[src/rtl/ctrl_pkg.sv]
// Shared definitions for the multi-cycle control unit: state encoding,
// opcode classes and the opcode classifier.
package ctrl_pkg;

  localparam logic [1:0] ST_FETCH  = 2'd0;
  localparam logic [1:0] ST_DECODE = 2'd1;
  localparam logic [1:0] ST_EXEC   = 2'd2;
  localparam logic [1:0] ST_WB     = 2'd3;

  typedef enum logic [1:0] {
    CLS_NOP = 2'd0,
    CLS_ALU = 2'd1,
    CLS_BR  = 2'd2
  } opclass_t;

  // Opcode is passed zero-extended to 32 bits; width selects the all-ones branch code.
  function automatic opclass_t classify_opcode(input logic [31:0] opc,
                                               input int unsigned width);
    logic [31:0] ones;
    ones = 32'hFFFF_FFFF >> (32 - width);
    if (opc == '0)
      return CLS_NOP;
    else if (opc == ones)
      return CLS_BR;
    else
      return CLS_ALU;
  endfunction

endpackage

[src/rtl/exec_timer.sv]
// Loadable down-counter with a done flag marking the final counted cycle.
module exec_timer #(
  parameter int unsigned CNT_W = 4
) (
  input  logic             clk,
  input  logic             rst_n,
  input  logic             load,
  input  logic [CNT_W-1:0] load_val,
  input  logic             en,
  output logic [CNT_W-1:0] count,
  output logic             done
);

  logic [CNT_W-1:0] count_q, count_d;

  always_comb begin
    count_d = count_q;
    if (load)
      count_d = load_val;
    else if (en && (count_q != '0))
      count_d = count_q - CNT_W'(1);
  end

  always_ff @(posedge clk or negedge rst_n) begin
    if (!rst_n)
      count_q <= '0;
    else
      count_q <= count_d;
  end

  assign count = count_q;
  assign done  = (count_q == CNT_W'(1));

endmodule

[src/rtl/multicycle_control_unit.sv]
// FETCH/DECODE/EXEC/WB sequencer driving datapath strobes.
// Optional retire/taken-branch counters when CTRL_PERF_CNT_EN is defined.
module multicycle_control_unit
  import ctrl_pkg::*;
#(
  parameter int unsigned OPCODE_W    = 4,
  parameter int unsigned ALUOP_W     = 2,
  parameter int unsigned EXEC_CYCLES = 1
) (
  input  logic                clk,
  input  logic                rst_n,
  input  logic                instrValid,
  output logic                instrReady,
  input  logic [OPCODE_W-1:0] opcode,
  input  logic                hold,
  input  logic                zeroFlag,
  output logic                irWrite,
  output logic                aluStart,
  output logic [ALUOP_W-1:0]  aluOp,
  output logic                regWrite,
  output logic                branch,
  output logic                pcWrite,
  output logic [1:0]          state
`ifdef CTRL_PERF_CNT_EN
  ,
  output logic [15:0]         retireCount,
  output logic [15:0]         takenCount
`endif
);

  localparam logic [3:0] EXEC_LOAD = 4'(EXEC_CYCLES);

  logic [1:0]          state_q, state_d;
  logic [OPCODE_W-1:0] opc_q, opc_d;
  opclass_t            cls_q, cls_d;

  logic       accept;
  logic       tmr_load, tmr_en, tmr_done;
  logic [3:0] tmr_count;

  exec_timer #(.CNT_W(4)) u_exec_timer (
    .clk      (clk),
    .rst_n    (rst_n),
    .load     (tmr_load),
    .load_val (EXEC_LOAD),
    .en       (tmr_en),
    .count    (tmr_count),
    .done     (tmr_done)
  );

  assign accept = instrReady && instrValid;

  always_comb begin
    state_d  = state_q;
    opc_d    = opc_q;
    cls_d    = cls_q;
    tmr_load = 1'b0;
    tmr_en   = 1'b0;
    case (state_q)
      ST_FETCH: begin
        if (accept) begin
          opc_d   = opcode;
          state_d = ST_DECODE;
        end
      end
      ST_DECODE: begin
        if (!hold) begin
          cls_d    = classify_opcode(32'(opc_q), OPCODE_W);
          tmr_load = 1'b1;
          state_d  = ST_EXEC;
        end
      end
      ST_EXEC: begin
        if (!hold) begin
          tmr_en = 1'b1;
          if (tmr_done)
            state_d = ST_WB;
        end
      end
      default: begin
        if (!hold)
          state_d = ST_FETCH;
      end
    endcase
  end

  // Strobes decode registered state only; hold masks them so the frozen cycle replays once.
  always_comb begin
    instrReady = (state_q == ST_FETCH) && !hold;
    irWrite    = accept;
    aluStart   = (state_q == ST_EXEC) && !hold && (tmr_count == EXEC_LOAD);
    pcWrite    = (state_q == ST_WB) && !hold;
    regWrite   = pcWrite && (cls_q == CLS_ALU);
    branch     = pcWrite && (cls_q == CLS_BR) && zeroFlag;
  end

  always_ff @(posedge clk or negedge rst_n) begin
    if (!rst_n) begin
      state_q <= ST_FETCH;
      opc_q   <= '0;
      cls_q   <= CLS_NOP;
    end else begin
      state_q <= state_d;
      opc_q   <= opc_d;
      cls_q   <= cls_d;
    end
  end

  assign aluOp = opc_q[ALUOP_W-1:0];
  assign state = state_q;

`ifdef CTRL_PERF_CNT_EN
  logic [15:0] retire_q, retire_d, taken_q, taken_d;

  always_comb begin
    retire_d = retire_q;
    taken_d  = taken_q;
    if (pcWrite)
      retire_d = retire_q + 16'd1;
    if (branch)
      taken_d = taken_q + 16'd1;
  end

  always_ff @(posedge clk or negedge rst_n) begin
    if (!rst_n) begin
      retire_q <= '0;
      taken_q  <= '0;
    end else begin
      retire_q <= retire_d;
      taken_q  <= taken_d;
    end
  end

  assign retireCount = retire_q;
  assign takenCount  = taken_q;
`endif

endmodule

[config.mk]
export PLATFORM = ihp-sg13g2
export DESIGN_NAME = multicycle_control_unit
export DESIGN_NICKNAME = d
export VERILOG_FILES = /design/src/rtl/ctrl_pkg.sv /design/src/rtl/exec_timer.sv /design/src/rtl/multicycle_control_unit.sv
export SDC_FILE = /design/constraint.sdc
export NUM_CORES = 1
export LEC_CHECK = 0
export BUFFER_PORTS_ARGS = -buffer_cell sg13g2_buf_1
export CORE_AREA = 18 18 81 84
export CTS_CLUSTER_SIZE = 4
export DETAILED_ROUTE_END_ITERATION = 10
export DIE_AREA = 0 0 99 102
export PLACE_DENSITY_LB_ADDON = 0.12
export SETUP_SLACK_MARGIN = 0.02
export SLEW_MARGIN = 10
export SYNTH_ARGS = -nofsm -noshare
export SYNTH_HDL_FRONTEND = slang
export SYNTH_SLANG_ARGS = --single-unit
[constraint.sdc]
create_clock -name clk -period 1 [get_ports clk]
set_input_delay 0.05 -clock clk [delete_from_list [all_inputs] [get_ports clk]]
set_output_delay 0.05 -clock clk [all_outputs]
set_load 0.02 [all_outputs]
==> Word level (Yosys, flattened, before mapping) <==
Cells that the tools add are included.
{ "word_totals": {"output_inout_bits": 10, "inputBits": 9, "ff_bits": 12} }
{ "op_classes": {"bitwise": 1, "mux": 13, "addsub": 1, "reduce_logical": 17, "n_eq_ne": 12} }
{ "op_table": {"columns": ["cell", "n"], "rows": [
  ["$mux 2", 7],
  ["$logic_and 1x1->1", 9],
  ["$mux 4", 2],
  ["$ne 2x2->1 const B", 4],
  ["$eq 2x2->1 const B", 3],
  ["$pmux 2 s3", 1],
  ["$reduce_and 5->1", 1],
  ["$eq 2x1->1 const B", 2],
  ["$eq 4x1->1 const B", 1],
  ["$eq 4x4->1 const B", 1],
  ["$logic_not 4->1", 1],
  ["$reduce_and 2->1", 2],
  ["$reduce_bool 4->1", 1],
  ["$sub 4x1->4 const B", 1],
  ["$mux 1", 3],
  ["$logic_not 2->1", 1],
  ["$ne 2x1->1 const B", 1],
  ["$reduce_bool 2->1", 1],
  ["$logic_not 1->1", 1],
  ["$not 1->1", 1]
]} }

==> Logic depth before layout (Yosys ltp) <==
Gate-level depths: netlist of the first run.
{ "logic_depth": {"ltp_word": 5, "mapped_depth": 4} }

==> By module <==
From an unflattened synthesis of the first run, not the netlist that was laid out.
{ "unflattened": {"cells_unflattened": 68, "area_unflattened_um2": 1188.4} }
{ "by_module_without_submodules": {"columns": ["module", "area_each_um2", "cells_per_inst", "instances"], "rows": [
  ["multicycle_control_unit", 771.1, 41, 1],
  ["exec_timer", 417.3, 27, 1]
]} }

==> Worst setup path before layout of the first run <==
No wires, ideal clock.
{ "synth_path": {"path_kind": "reg-to-reg", "from": "reg state_q[1], in the netlist state[1]", "to": "reg opc_q[0]", "stages_incl_launch_ff": 4, "arrival_time_ns": 0.792, "setup_ns": 0.118, "slack_ns": 0.090, "period_less_slack_ns": 0.910, "n_path_buf": 0, "cell_sequence": "dfrbpq_1 nor3_2 nand2_2 mux2_1"} }
{ "synth_between": {"elab_chain_cells": 4} }
{ "synth_lines": {"columns": ["element", "line", "text"], "rows": [
  ["start: declaration", "multicycle_control_unit.sv:33", "logic [1:0] state_q, state_d;"],
  ["start signal: assignment", "multicycle_control_unit.sv:103", "state_q <= state_d;"],
  ["$logic_not 2->1", "multicycle_control_unit.sv:89", "instrReady = (state_q == ST_FETCH) && !hold;"],
  ["$logic_and 1x1->1", "multicycle_control_unit.sv:89", null],
  ["via instrReady", "multicycle_control_unit.sv:13", "output logic instrReady,"],
  ["$logic_and 1x1->1", "multicycle_control_unit.sv:51", "assign accept = instrReady && instrValid;"],
  ["$reduce_and 2->1 (no line)", null, null],
  ["end signal: assignment", "multicycle_control_unit.sv:104", "opc_q <= opc_d;"],
  ["end: declaration", "multicycle_control_unit.sv:34", "logic [OPCODE_W-1:0] opc_q, opc_d;"]
]} }
The timed path passes the listed nets, and every way through them passes these cells.
A chain may end at the register's enable or synchronous reset.

==> Worst setup path after layout of the first run <==
{ "layout_path": {"from": "reg state_q[0], in the netlist state[0]", "to": "out aluStart"} }
{ "layout_between": {"elab_chain_cells": 3} }
{ "layout_lines": {"columns": ["element", "line", "text"], "rows": [
  ["$eq 2x2->1", "multicycle_control_unit.sv:91", "aluStart = (state_q == ST_EXEC) && !hold && (tmr_count == EXEC_LOAD);"],
  ["$logic_and 1x1->1 (2 in a row)", "multicycle_control_unit.sv:91", null],
  ["end: declaration", "multicycle_control_unit.sv:18", "output logic aluStart,"]
]} }
No other way between the ends.

==> results of run 1 <==
per-stage QoR:
step	power, mW	util
finish	1.709	0.3326
floorplan	1.382	-
global placement	1.503	0.3086
CTS	1.667	0.3163
detailed placement	1.509	0.3086
global route	1.823	0.3326
worst max-delay path, cell delays in order (launching register included):
cell	delay, ns
dfrbpq_2	0.22
buf_1	0.11
nor2_1	0.07
and4_2	0.20
buf_2	0.10
kinds of logic (layout without fill, tap and decap cells):
| kind of cell | Yosys count | after routing |
|---|---|---|
| flip-flops | 12 | 12 |
| AND/OR/NAND/NOR | 24 | 24 |
| multiplexers | 6 | 6 |
| buffers and inverters | 8 | 35 |
| AO/OA/AOI/OAI | 8 | 8 |
| XOR/XNOR | 1 | 1 |
cell type report:
type                    count  share of cell area
repair buffers             27              0.1646
clock buffers               3             0.02041
flip-flops and latches     12              0.4435
inverters                   5             0.02041
multi-input cells          39              0.3510
what timing repair did:
item	in CTS	in global routing
gates resized for setup	2	3
setup buffers	0	6
setup endpoints to repair	3	3
pin swaps	0	1
registers in the layout, indices dropped and copies added, names as in the netlist:
signal / cells
cls_q: 2
opc_q: 4
state: 2
u_exec_timer.count: 4
worst paths after layout:
kind / end
max: aluStart
min: opc_q[1]
max reg2reg: opc_q[1]
min reg2reg: u_exec_timer.count[3]
max in group asynchronous: opc_q[1]
min in group asynchronous: state[0]
routing by layer:
metal | wire length [um] | track usage | part of all wire | vias up
Metal1 | - | - | - | 275
Metal2 | 1113 | 0.07428 | 0.53 | 196
Metal5 | 0 | 0 | 0 | -
Metal4 | 14 | 0 | 0.0067 | 0
Metal3 | 959 | 0.05091 | 0.46 | 4
where the power goes:
group	switching, mW	internal (mW)
combinational	0.283	0.255
clock	0.0941	0.0601
sequential	0.108	0.909
cells in the mapped netlist (2+ instances only):
cell,count
nor2_1,3
nand3b_1,2
nand2_1,2
nor3_2,2
mux2_1,6
a22oi_1,3
dfrbpq_1,12
nand2b_1,2
o21ai_1,3
inv_1,5
nor3_1,3
buf_1,2
==> results.cfg, run 1 <==
[timing]
rsz0062_at_grt = true
worst_pin_slew_ns = 0.1391
finalHoldViolCount = 0
fin_skew_ns = 0.003309
drv_fanout = 0
slew_viol_final = 0
min_period_ns = 0.9221
relSlewSlack = 0.9445
finalCritPeriodShare = 0.9221
finalSetupTns_ns = 0
fmax_mhz = 1084
final-setup-viol-count = 0
fin_hold_ws_ns = 0.06502
setup_ws_ns = 0.07787

[setup_path]
cp.required_ns = 0.95
reg2reg_slack_ns = 0.11
startpoint = state[0]
crit_arrival_ns = 0.87
path_class = flip-flop to output pin
setup.worst_path.start_class = flip-flop
end_kind = output pin
timing.rr.start = state[0]
cp_max_fo = 5
ff2ff_path_depth = 5

[final_layout]
final_common_cell = buf_1
num-nets-final = 97
fin_area_mm2 = 0.001334
diodes = 0
mostFrequentLayoutCells = buf_1 (22), dfrbpq_1 (10), buf_2 (7)
syn2layout_area_growth_pct = 18.93
drive_gt1_frac = 0.1860
num-fill-cells = 281
multi_input_area_um2 = 468.1
register_area_um2 = 591.5
fin_cells = 86

[global_route]
grt_pass1_vias = 511
grt_pass1_wl_mm = 3.290
antenna_found_initial = 0
overflow = 0
grt_max_degree = 9
grt_use_total = 0.03077

[synth]
synth_flop_cell = dfrbpq_1
syn_inst = 59
synth_area_leaders = dfrbpq_1 (52%), mux2_1 (9.7%), nor3_2 (2.9%)
yosysUniqueCellTypes = 26
ys_ff_latch = 12
netlist_area_mm2 = 0.001121
yosys_warnings = 1
synth_compound_area_frac = 0.07434
synth_xor_area_frac = 0.01295
synth_area_per_cell_um2 = 19.01
yosys.area.top_type = dfrbpq_1
syn_nets = 68
yosysSeqAreaShare = 0.5243
synth_top_area_share = 0.5243
synth_comb_area_leader = simple AND/OR/NAND/NOR gates
synthSimpleGateAreaFrac = 0.2330
synth_mux_area_frac = 0.09710

[clock_network]
cts_tree = done
clock_path_buffers = 2
cts_root_buffer = buf_2
clock-sinks = 12
clkLatencyLatePin_ns = 0.17
htreeDepth = 1
cts_hold_buffers = 0
path_clk_slew_ns = 0.07
cts_buffers = 3

[routing]
first_pass_iters = 4
post_drt_wl_per_cell_um = 24.26
wl_mm = 2.086
drt_iter0_drc = 34
ant_nets = 0
vias = 475
post-route-drc-count = 0
vias_per_cell = 5.523

[placement]
portBuffers = 18
gp_congestion = 0.4510
hpwl_mm = 1.642
dp_cells = 77
placed_area_mm2 = 0.001237
place_ws_ns = 0.1324

[die]
rows = 17
tap_cells = 0
core_mm2 = 0.004010
io_pins = 19
die_w_um = 99
die_area_mm2 = 0.01010
start_util = 0.2796
die_h_um = 102

[min_path]
holdPathStages = 2
hold_class = primary input to flip-flop
hp-start = opcode[1]

[pwr]
leakage_nw = 169.6
peakVddDrop_uv = 2745
power_density_mw_per_mm2 = 1282

[run]
max_cap_violations = 0

[status]
outcome = finished clean
(Power assumes the default switching activity.)
==> run 2, diff against run 1 <==
Settings changed: RECOVER_POWER set to 25.
==> results.cfg, run 2 (synthesized netlist as in run 1, its figures left out) <==
[status]
outcome = finished clean

[routing]
drt_iter0_drc = 35
ant_nets = 0
wl_mm = 2.089
post_drt_wl_per_cell_um = 24.29
vias_per_cell = 5.581
vias = 480
first_pass_iters = 4
post-route-drc-count = 0

[placement]
hpwl_mm = 1.642
place_ws_ns = 0.1324
portBuffers = 18
dp_cells = 77
placed_area_mm2 = 0.001237
gp_congestion = 0.4510

[final_layout]
diodes = 0
final_common_cell = buf_1
syn2layout_area_growth_pct = 18.77
fin_cells = 86
register_area_um2 = 591.5
drive_gt1_frac = 0.1744
num-nets-final = 97
mostFrequentLayoutCells = buf_1 (23), dfrbpq_1 (10), mux2_1 (6), buf_2 (6), inv_1 (5)
fin_area_mm2 = 0.001332
multi_input_area_um2 = 468.1
num-fill-cells = 281

[setup_path]
setup.worst_path.start_class = flip-flop
r2r-end = opc_q[1]
cp.required_ns = 0.95
startpoint = state[0]
timing.rr.start = state[0]
crit_arrival_ns = 0.88
cp_max_fo = 5
end_kind = output pin
reg2reg_slack_ns = 0.11
path_class = flip-flop to output pin
endpoint = aluStart
ff2ff_path_depth = 5

[clock_network]
cts_buffers = 3
cts_root_buffer = buf_2
path_clk_slew_ns = 0.07
cts_tree = done
clock_path_buffers = 2
clkLatencyLatePin_ns = 0.17
htreeDepth = 1
clock-sinks = 12

[timing]
finalSetupTns_ns = 0
slew_viol_final = 0
relSlewSlack = 0.9055
min_period_ns = 0.9253
fin_hold_ws_ns = 0.06699
drv_fanout = 0
finalHoldViolCount = 0
fin_skew_ns = 0.006070
fmax_mhz = 1081
finalCritPeriodShare = 0.9253
worst_pin_slew_ns = 0.2370
final-setup-viol-count = 0
rsz0062_at_grt = true
setup_ws_ns = 0.07474

[pwr]
p_clk_frac = 0.091
leakage_nw = 169.5
comb_power_share = 0.315
p_sw_frac = 0.2847
power.internal_mw = 1.223
pwr-share-seq = 0.594
netSwitchingPower_mw = 0.4868
peakVddDrop_uv = 3087
power_density_mw_per_mm2 = 1284

[run]
max_cap_violations = 0

[global_route]
grt_use_metal4 = 0
grt_pass1_wl_mm = 3.290
grt_use_total = 0.03077
overflow = 0
busiest_layer = Metal2
grt_max_degree = 9
antenna_found_initial = 0
grt_pass1_vias = 511
grt_use_metal2 = 0.07428
grt_util_metal3 = 0.05091

[min_path]
hold_class = primary input to flip-flop

[die]
tap_cells = 0
core_mm2 = 0.004010
die_area_mm2 = 0.01010
die_w_um = 99
start_util = 0.2796
rows = 17
die_h_um = 102
io_pins = 19
-- run 2: changes by cell type in the layout (fill, tap and decap cells not counted) --
cell,before,now
buf_2,7,6
buf_1,22,23
-- run 2: per-stage QoR --
| stage | utilization | power [mW] |
|---|---|---|
| 6_report | 0.3321 | 1.710 |
| 5_1_grt | 0.3321 | 1.823 |
| 4_1_cts | 0.3163 | 1.667 |
| 3_5_place_dp | 0.3086 | 1.509 |
| 3_3_place_gp | 0.3086 | 1.503 |
| 2_1_floorplan | - | 1.382 |
-- run 2: cell type report --
class                      instances  area share
multi-input combinational         39      0.3515
timing repair buffer              27      0.1635
inverter                           5     0.02044
clock buffer                       3     0.02044
sequential                        12      0.4441
-- run 2: worst max-delay path: stages, from the launching register on --
cell and delay, ns:
dfrbpq_2 0.22, buf_1 0.11, nor2_1 0.07, and4_2 0.19, buf_2 0.10
-- run 2: power groups by stage --
stage | clock network [mW] | registers, mW | logic, mW
floorplan | 0 | 1.03 | 0.353
global placement | 0 | 1.04 | 0.461
detailed placement | 0 | 1.05 | 0.458
CTS | 0.163 | 1.04 | 0.462
global route | 0.182 | 1.04 | 0.596
finish | 0.156 | 1.02 | 0.538
-- run 2: layer usage --
layer,routed length (um),part of all wire,vias up
Metal4,74,0.035,0
Metal1,-,-,275
Metal3,944,0.45,12
Metal5,0,0,-
Metal2,1070,0.51,193
-- run 2: how the worst min path moves through the flow --
| stage | to | cells past startpoint | start | slack, ns |
|---|---|---|---|---|
| floorplan | cls_q[0] | 0 | rst_n | 0.15 |
| global placement | opc_q[1] | 2 | opcode[1] | 0.24 |
| detailed placement | opc_q[1] | 2 | opcode[1] | 0.24 |
| CTS | opc_q[1] | 2 | opcode[1] | 0.06 |
| global route | opc_q[1] | 2 | opcode[1] | 0.05 |
| finish | opc_q[1] | 2 | opcode[1] | 0.07 |
-- run 2: what timing repair did --
item	in CTS	in global routing
gates resized for setup	2	3
endpoints found under the setup margin	3	3
hold buffers	0	0
pin swaps	0	1
setup buffers	0	6
